File: src/rtl/decrement_borrow_counter.sv
// Loadable N+1-bit down-counter with a registered one-cycle borrow pulse on underflow
// and one-shot or periodic reload, sequenced by a small IDLE/RUN/DONE controller.
module decrement_borrow_counter #(
    parameter int N = 3
) (
    input  logic       clock,
    input  logic       reset,
    input  logic       start,
    input  logic       stop,
    input  logic       en,
    input  logic       periodic,
    input  logic [N:0] d,
    output logic [N:0] q,
    output logic       borrow,
    output logic       busy,
    output logic       done
);

    typedef enum logic [1:0] {
        IDLE = 2'd0,
        RUN  = 2'd1,
        DONE = 2'd2
    } state_t;

    localparam logic [N:0] ONE  = {{N{1'b0}}, 1'b1};
    localparam logic [N:0] ZERO = '0;

    state_t     state;
    logic [N:0] reload;

    // Priority is stop, then start, then counting; underflow reloads or stops, never wraps.
    always_ff @(posedge clock or negedge reset) begin
        if (!reset) begin
            state  <= IDLE;
            q      <= ZERO;
            reload <= ZERO;
            borrow <= 1'b0;
            busy   <= 1'b0;
            done   <= 1'b0;
        end else begin
            borrow <= 1'b0;
            if (stop) begin
                state <= IDLE;
                busy  <= 1'b0;
                done  <= 1'b0;
            end else if (start) begin
                q      <= d;
                reload <= d;
                state  <= RUN;
                busy   <= 1'b1;
                done   <= 1'b0;
            end else if (state == RUN && en) begin
                if (q != ZERO) begin
                    q <= q - ONE;
                end else begin
                    borrow <= 1'b1;
                    if (periodic) begin
                        q <= reload;
                    end else begin
                        state <= DONE;
                        busy  <= 1'b0;
                        done  <= 1'b1;
                    end
                end
            end
        end
    end

endmodule
File: config.mk
export PLATFORM = asap7
export DESIGN_NAME = decrement_borrow_counter
export DESIGN_NICKNAME = d
export VERILOG_FILES = /design/src/rtl/decrement_borrow_counter.sv
export SDC_FILE = /design/constraint.sdc
export NUM_CORES = 1
export LEC_CHECK = 0
export ABC_AREA = 0
export BUFFER_PORTS_ARGS = -buffer_cell BUFx3_ASAP7_75t_R
export CORE_MARGIN = 3
export CORE_UTILIZATION = 56
export CORNER = WC
export DETAILED_ROUTE_END_ITERATION = 10
export PLACE_DENSITY_LB_ADDON = 0.05
export SLEW_MARGIN = 25
export SYNTH_ARGS = -nofsm -noshare
export SYNTH_HDL_FRONTEND = slang
export SYNTH_SLANG_ARGS = --single-unit
export TNS_END_PERCENT = 20
File: constraint.sdc
# times in ps, capacitances in fF
create_clock -name clock -period 785 [get_ports clock]
set_input_delay 157 -clock clock [delete_from_list [all_inputs] [get_ports clock]]
set_output_delay 157 -clock clock [all_outputs]
set_load 10 [all_outputs]
==> metrics.cfg, run 1 <==
[grt]
first_global_vias = 729
grt_use_total_pct = 2.77
grt_max_degree = 12
first_pass_grt_wire_length_um = 346
global_route.overflow_total = 0

[sta]
finalMaxSlewViolations = 0
setup-tns-final_ps = 0
final_period_utilization_pct = 55.9
whs_ps = 89.1
min_period_ps = 439
grt_setup_unrepaired = no
worst-slew-pin-transition_ps = 127
slew_headroom_pct = 60.4
finalSetupViolCount = 0
fin_worst_skew_ps = 4.37
timing_hold_violations_final = 0
fmaxAchievable_ghz = 2.28

[worst_setup_path]
reg2reg_setup_slack_ps = 446
setup.worst_path.class = flop to output port
worst_ep_required_time_ps = 628
reg2reg_to = done
crit_start = q[2]
setup.worst_path.end_class = output port
critical_path_arrival_ps = 282
reg2reg_depth = 4
reg2reg_from = q[2]
critical_path_peak_fanout = 7
type_of_origin_of_the_critical_path = flop

[synth]
mapped_cells = 73
synth_top_cells_by_count = 13 x INVx1_ASAP7_75t_R, 11 x DFFASRHQNx1_ASAP7_75t_R, 6 x OA211x2_ASAP7_75t_R, 5 x NAND2x1_ASAP7_75t_R, 5 x OA21x2_ASAP7_75t_R
ys_async_sr_fraction_pct = 100
synth_top_cell_by_area = DFFASRHQNx1_ASAP7_75t_R
synth_area_um2 = 9.64
synth.avg_cell_area_um2 = 0.132
unique_cell_type_count_in_the_yosys_netlist = 24
post-synth-top-count-cell = INVx1_ASAP7_75t_R
synthDominantCellAreaShare_pct = 43.3
synth.ff_latch_count = 11
synth_ff_type = DFFASRHQNx1_ASAP7_75t_R
ys_seq_area_share_pct = 43.3
ys_warn_count = 1
synth.top_cells.by_area = DFFASRHQNx1_ASAP7_75t_R 43%, OA211x2_ASAP7_75t_R 7.3%, INVx1_ASAP7_75t_R 5.9%

[clock_network]
ctsHoldBuffers = 0
clock_path_buffers = 2
cts_post_setup_buffers_inserted = 0
clk_pin_slew_worst_paths_ps = 32
post_cts_resize_count = 0
tritoncts = built
htree_num_levels = 1
clkLatencyLatePin_ps = 59
clock_tree.root_cell = BUFx2_ASAP7_75t_R
num_cts_buffers = 3
clkSinkCount = 11

[drt]
route.vias.total = 758
drt_wl_total_um = 224
route.detailed.drc = 0
drt-initial-drc-count = 32
detailedRoute.firstPassIterationCount = 3
drt.antenna.violating_nets = 0
via_per_inst = 5.88
avgRoutedWirePerCell_um = 1.74

[place]
dp.final_hpwl_um = 181
routabilityCongestion = 0.492
place.port_buffers = 16

[floorplan]
coreArea_um2 = 15.5
die_area_um2 = 103
dieWidth_um = 10.1
fp.dieH_um = 10.1
top_level_ports = 17
row_cnt = 14
initial_utilization_pct = 62.1

[finish]
syn2layout_area_growth_pct = 27.8
final_nets = 112
fraction_of_final_layout_cells_sized_beyond_drive_strength_1_pct = 40.6
insertedDiodeCount = 0
fillCellCount = 74

[power]
ir_worst_vdd_mv = 1.09
power.density_cell_area_nw_per_um2 = 3300
power.static_leakage_nw = 117

[run_status]
status = complete, no violations

[job]
max_cap_violation_count = 0

[hold_path]
hold_class = primary input to async pin

-- logic make-up (layout without fill, tap and decap cells) --
group	after synthesis	after routing	synth area share, %
compound gates	24	24	27.2
other cells	1	11	0.454
simple gates	20	20	19.1
buf+inv	17	35	9.98
flops	11	11	43.3
-- state kept, by name, summed over array words and instances, names as in the netlist --
signal	cells
borrow	1
done	1
q	4
reload	4
state	1
-- layout by cell type (no fill, tap or decap), drive strengths merged --
| cell | netlist | final |
|---|---|---|
| AND4 | 3 | 3 |
| AO21 | 7 | 7 |
| OAI21 | 1 | 1 |
| OA211 | 6 | 6 |
| OR4 | 1 | 1 |
| AO221 | 1 | 1 |
| OR2 | 1 | 1 |
| BUF | 2 | 20 |
| NOR2 | 2 | 2 |
| AND5 | 1 | 1 |
| INV | 15 | 15 |
| AOI21 | 3 | 3 |
| DFFASRHQN | 11 | 11 |
| AND3 | 3 | 3 |
| AND2 | 3 | 3 |
| OA21 | 5 | 5 |
| OA22 | 1 | 1 |
| NAND2 | 5 | 5 |
| TIEHI | 1 | 11 |
| OR3 | 1 | 1 |
-- how the worst max path moves through the flow --
stage | slack (ps) | depth (start not counted) | endpoint
CTS | 345 | 2 | q[2]
global route | 335 | 2 | q[2]
floorplan | 417 | 4 | q[2]
global placement | 389 | 5 | q[0]
detailed placement | 386 | 5 | q[0]
finish | 346 | 2 | q[2]
-- report_power, final --
part / switching [W] / internal [W]
Combinational: 0.00000995 / 0.00000753
Sequential: 0.00000231 / 0.0000125
Clock: 0.00000422 / 0.00000401
Total: 0.0000165 / 0.0000241
-- through the flow --
stage | util [%] | cell area (µm²) | total power [W] | setup WS (ps) | std cells
6_report | 79.4 | 12.3 | 0.0000407 | 346 | 129
5_1_grt | 79.4 | 12.3 | 0.0000424 | 335 | 129
4_1_cts | 79.4 | 12.3 | 0.0000409 | 345 | 129
3_5_place_dp | 77.5 | 12.0 | 0.0000325 | 386 | 125
3_3_place_gp | 77.5 | 12.0 | 0.0000323 | 389 | 125
2_1_floorplan | - | 10.1 | 0.0000286 | 417 | 83
-- metal layers --
layer	vias up	routed length, µm	GRT usage (%)
M7	-	0	0
M6	0	0	0
M5	0	27	2.26
M4	18	35	1.96
M3	66	95	4.71
M2	381	66	4.91
M1	293	-	-
-- worst max-delay path: stages (launching register included) --
cell,delay (ps)
DFFASRHQNx1_ASAP7_75t_R,127
INVx1_ASAP7_75t_R,40
BUFx3_ASAP7_75t_R,56
-- area by class of cell --
cell class | instances | area (µm²) | share of cell area [%]
timing repair buffer | 16 | 1.40 | 11.4
tie | 11 | 0.481 | 3.91
inverter | 15 | 0.700 | 5.68
multi-input combinational | 44 | 4.46 | 36.2
tap | 28 | 0.816 | 6.63
sequential | 11 | 4.17 | 33.8
clock buffer | 4 | 0.292 | 2.37
Power figures use the tool's default switching activity.
==> inputs of run 2 (changes only) <==
Settings changed: CORE_UTILIZATION 56 to 52.
Clock period 785 ps to 425 ps, I/O delays scaled along.
==> run 2 against run 1 <==
  * Register-to-register slack got worse by 350 ps
  * Die area increased by 3.1%
  * Hold slack lost 71 ps
  * Non-clock buffer count is the same
  * Core utilization is 7.8 points lower
  * Clock-buffer cell count unchanged
  * Via count rose by 3.6%
  * Critical endpoint unchanged
  * Largest power group unchanged
==> metrics.cfg, run 2 (same netlist as run 1, synthesis figures left out) <==
[run_status]
status = complete, no violations

[clock_network]
clkLatencyLatePin_ps = 59
cts_post_setup_buffers_inserted = 0
num_cts_buffers = 3
ctsHoldBuffers = 0
tritoncts = built
clk_pin_slew_worst_paths_ps = 32
htree_num_levels = 1
clock_path_buffers = 2
clock_tree.root_cell = BUFx2_ASAP7_75t_R
clkSinkCount = 11
post_cts_resize_count = 0

[sta]
final_period_utilization_pct = 86.6
setup-tns-final_ps = 0
grt_setup_unrepaired = no
final_critical_path_setup_slack_ps = 56.9
slew_headroom_pct = 57.9
fin_worst_skew_ps = 4.24
min_period_ps = 368
timing_hold_violations_final = 0
finalMaxSlewViolations = 0
finalSetupViolCount = 0
worst-slew-pin-transition_ps = 135
fmaxAchievable_ghz = 2.72

[drt]
drt_wl_total_um = 220
avgRoutedWirePerCell_um = 1.68
via_per_inst = 5.99
detailedRoute.firstPassIterationCount = 4
drt.antenna.violating_nets = 0
route.detailed.drc = 0
drt-initial-drc-count = 33
route.vias.total = 785

[worst_setup_path]
critical_path_arrival_ps = 283
worst_ep_required_time_ps = 340
timing.critical_path.max_delay_family = flip-flops
cpPeakStageDelay_ps = 126
worst_path_max_delay_cell = DFFASRHQNx1_ASAP7_75t_R
setup.worst_path.end_class = output port
path_cells = INVx1, BUFx3
worst-path-buf-inv = 2
critical_path_peak_fanout = 7
type_of_origin_of_the_critical_path = flop
setup.worst_path.class = flop to output port

[power]
power.static_leakage_nw = 117
power.density_cell_area_nw_per_um2 = 6050
ir_worst_vdd_mv = 1.77

[grt]
grt_max_degree = 12
global_route.overflow_total = 0
grt_use_total_pct = 2.59
first_pass_grt_wire_length_um = 351
first_global_vias = 738

[finish]
syn2layout_area_growth_pct = 28.4
biggestRegsByFlops = q x4, reload x4
fraction_of_final_layout_cells_sized_beyond_drive_strength_1_pct = 40.6
mostFrequentLayoutCells = 16 x BUFx3_ASAP7_75t_R, 13 x INVx1_ASAP7_75t_R, 11 x DFFASRHQNx1_ASAP7_75t_R, 11 x TIEHIx1_ASAP7_75t_R, 6 x OA211x2_ASAP7_75t_R
insertedDiodeCount = 0
postLayoutCellArea_um2 = 12.4
final_nets = 112
mostFrequentLayoutCell = BUFx3_ASAP7_75t_R
finish.cell_count_without_fillers = 131

[place]
detailedPlace.worstSlack_ps = 91.9
placedInstanceArea_um2 = 12.1
place.port_buffers = 16
dp.final_hpwl_um = 185
placed_cells = 127
routabilityCongestion = 0.514

[hold_path]
hold_class = primary input to async pin

[floorplan]
top_level_ports = 17
coreArea_um2 = 17.3
fp.dieH_um = 10.3
dieWidth_um = 10.3
die_area_um2 = 106
row_cnt = 15
initial_utilization_pct = 55.8

[job]
max_cap_violation_count = 0

## run 2: cell counts in the layout (fill, tap and decap cells not counted)
Identical to the previous run, type by type.
## run 2: final cells by class
| type | instances | area (µm²) |
|---|---|---|
| multi-input combinational | 44 | 4.46 |
| tap | 30 | 0.875 |
| tie | 11 | 0.481 |
| timing repair buffer | 16 | 1.40 |
| sequential | 11 | 4.17 |
| fill | 104 | 4.90 |
| inverter | 15 | 0.700 |
| clock buffer | 4 | 0.292 |
## run 2: through the flow
step	util (%)	hold WS (ps)	total power, W
floorplan	-	56.8	0.0000527
global placement	70.0	86.2	0.0000598
global route	71.6	14.4	0.0000774
detailed placement	70.0	86.0	0.0000602
finish	71.6	18.0	0.0000749
CTS	71.6	17.6	0.0000751
## run 2: path summary, 6_finish.rpt
kind	start	to	slack (ps)	cells after the start
max in group asynchronous	reset	state[0]	388	1
hold / removal	reset	q[0]	18	1
min in group clock	stop	state[0]	35	2
setup / recovery	q[2]	q[2]	57	2
setup reg to reg	q[2]	done	91	4
hold reg to reg	reload[1]	reload[1]	105	2
## run 2: metal layers
layer,wire (µm),vias up,global-route usage (%)
M2,71,414,4.73
M5,24,0,2.01
M6,0,0,0
M1,-,293,-
M7,0,-,0
M3,94,62,4.36
M4,30,16,1.77
## run 2: report_power, final
part           switching [W]  total (W)  internal, W
registers         0.00000428  0.0000274    0.0000231
clock network     0.00000777  0.0000152   0.00000740
logic              0.0000183  0.0000323    0.0000139
==> inputs of run 3 (changes only) <==
--- a/config.mk
+++ b/config.mk
@@ -10,3 +10,3 @@
 export CORE_MARGIN = 3
-export CORE_UTILIZATION = 52
+export CORE_UTILIZATION = 49
 export CORNER = WC
--- a/constraint.sdc
+++ b/constraint.sdc
@@ -4,2 +4,2 @@
 set_output_delay 85 -clock clock [all_outputs]
-set_load 10 [all_outputs]
+set_load 2 [all_outputs]
==> run 3 against run 2 <==
  * Clock skew decreased by 0.17 ps
  * Register-to-register slack improved by 4 ps
  * Sequential share of layout area unchanged
  * Clock power is essentially flat
  * Critical path depth unchanged
  * Core utilization down 1.8 points
  * Largest power group is now registers
  * First-iteration DRC count decreased by 48%
  * Flip-flop and latch count unchanged
  * Sequential power about the same
  * Maximum frequency rose by 6.0%
  * Setup slack improved by 21 ps
  * Power shrank 9.4%
==> metrics.cfg, run 3 (same netlist as run 1, synthesis figures left out) <==
[drt]
route.detailed.drc = 0
route.vias.total = 741
drt_wl_total_um = 223
via_per_inst = 5.66
avgRoutedWirePerCell_um = 1.70
drt-initial-drc-count = 17
drt.antenna.violating_nets = 0
detailedRoute.firstPassIterationCount = 4

[grt]
first_pass_grt_wire_length_um = 365
grt_max_degree = 12
global_route.overflow_total = 0
grt_use_total_pct = 2.68
first_global_vias = 739

[finish]
biggestRegsByFlops = q x4, reload x4
syn2layout_area_growth_pct = 28.4
insertedDiodeCount = 0
mostFrequentLayoutCell = BUFx3_ASAP7_75t_R
fraction_of_final_layout_cells_sized_beyond_drive_strength_1_pct = 40.6
mostFrequentLayoutCells = 16 x BUFx3_ASAP7_75t_R, 13 x INVx1_ASAP7_75t_R, 11 x DFFASRHQNx1_ASAP7_75t_R, 11 x TIEHIx1_ASAP7_75t_R, 6 x OA211x2_ASAP7_75t_R
final_nets = 112

[sta]
setup-tns-final_ps = 0
grt_setup_unrepaired = no
slew_headroom_pct = 58.2
final_period_utilization_pct = 81.7
finalSetupViolCount = 0
worst-slew-pin-transition_ps = 134
fin_worst_skew_ps = 4.07
timing_hold_violations_final = 0
finalMaxSlewViolations = 0
min_period_ps = 347
fmaxAchievable_ghz = 2.88

[clock_network]
post_cts_resize_count = 0
htree_num_levels = 1
cts_post_setup_buffers_inserted = 0
clock_tree.root_cell = BUFx2_ASAP7_75t_R
clock_path_buffers = 2
clkLatencyLatePin_ps = 59
clk_pin_slew_worst_paths_ps = 32
tritoncts = built
ctsHoldBuffers = 0
clkSinkCount = 11
num_cts_buffers = 3

[floorplan]
initial_utilization_pct = 54.4
coreArea_um2 = 17.7
fp.dieH_um = 10.4
die_area_um2 = 109
top_level_ports = 17
row_cnt = 15
dieWidth_um = 10.4

[worst_setup_path]
worst-path-stages = 2
critical_path_peak_fanout = 7
worst_path_max_delay_cell = DFFASRHQNx1_ASAP7_75t_R
worst_ep_required_time_ps = 340
path_cells = INVx1, BUFx3
setup.worst_path.end_class = output port
cpPeakStageDelay_ps = 126
critical_path_arrival_ps = 262
type_of_origin_of_the_critical_path = flop
worst-path-buf-inv = 2
reg2reg_setup_slack_ps = 95
timing.critical_path.max_delay_family = flip-flops
reg2reg_from = q[2]
reg2reg_depth = 4
setup.worst_path.class = flop to output port
reg2reg_to = done

[run_status]
status = complete, no violations

[hold_path]
hold_class = primary input to async pin

[place]
routabilityCongestion = 0.511
dp.final_hpwl_um = 186
place.port_buffers = 16

[job]
max_cap_violation_count = 0

[power]
power.density_cell_area_nw_per_um2 = 5480
power.static_leakage_nw = 117
total_power_w = 0.0000679
ir_worst_vdd_mv = 1.82

[run 3: cell counts in the layout (fill, tap and decap cells not counted)]
No cell type changed its count.
[run 3: where the power goes]
part | switching, W | internal, W | total (W)
sequential | 0.00000423 | 0.0000231 | 0.0000274
combinational | 0.0000113 | 0.0000138 | 0.0000251
clock | 0.00000794 | 0.00000741 | 0.0000154
[run 3: worst max-delay path by stage]
stage	startpoint	endpoint	slack, ps
floorplan	q[2]	done	114
global placement	stop	q[0]	92
detailed placement	stop	q[0]	89
CTS	q[2]	q[2]	77
global route	q[2]	q[2]	66
finish	q[2]	q[2]	78
[run 3: metal layers]
metal  wire [µm]  global-route usage [%]  up-vias
M5            18                    2.02        0
M1             -                       -      293
M4            27                    1.61       16
M3           101                    4.33       40
M2            75                    5.37      392
M7             0                       0        -
M6             0                       0        0
[run 3: cell type report]
type                    instances  area (µm²)
fillers                       113        5.34
multi-input cells              44        4.46
flip-flops and latches         11        4.17
repair buffers                 16        1.40
well taps                      30       0.875
inverters                      15       0.700
tie cells                      11       0.481
clock buffers                   4       0.292
[run 3: stage by stage]
step                      instance area [µm²]  utilization, %  hold slack (ps)  worst slack, ps  cells
after floorplan                          10.1               -             56.8              114     83
after global placement                   12.1            68.2             86.2             91.9    127
after detailed placement                 12.1            68.2             86.3             89.3    127
after CTS                                12.4            69.9             17.8             77.2    131
after global routing                     12.4            69.9             15.1             65.5    131
final                                    12.4            69.9             17.2             77.6    131
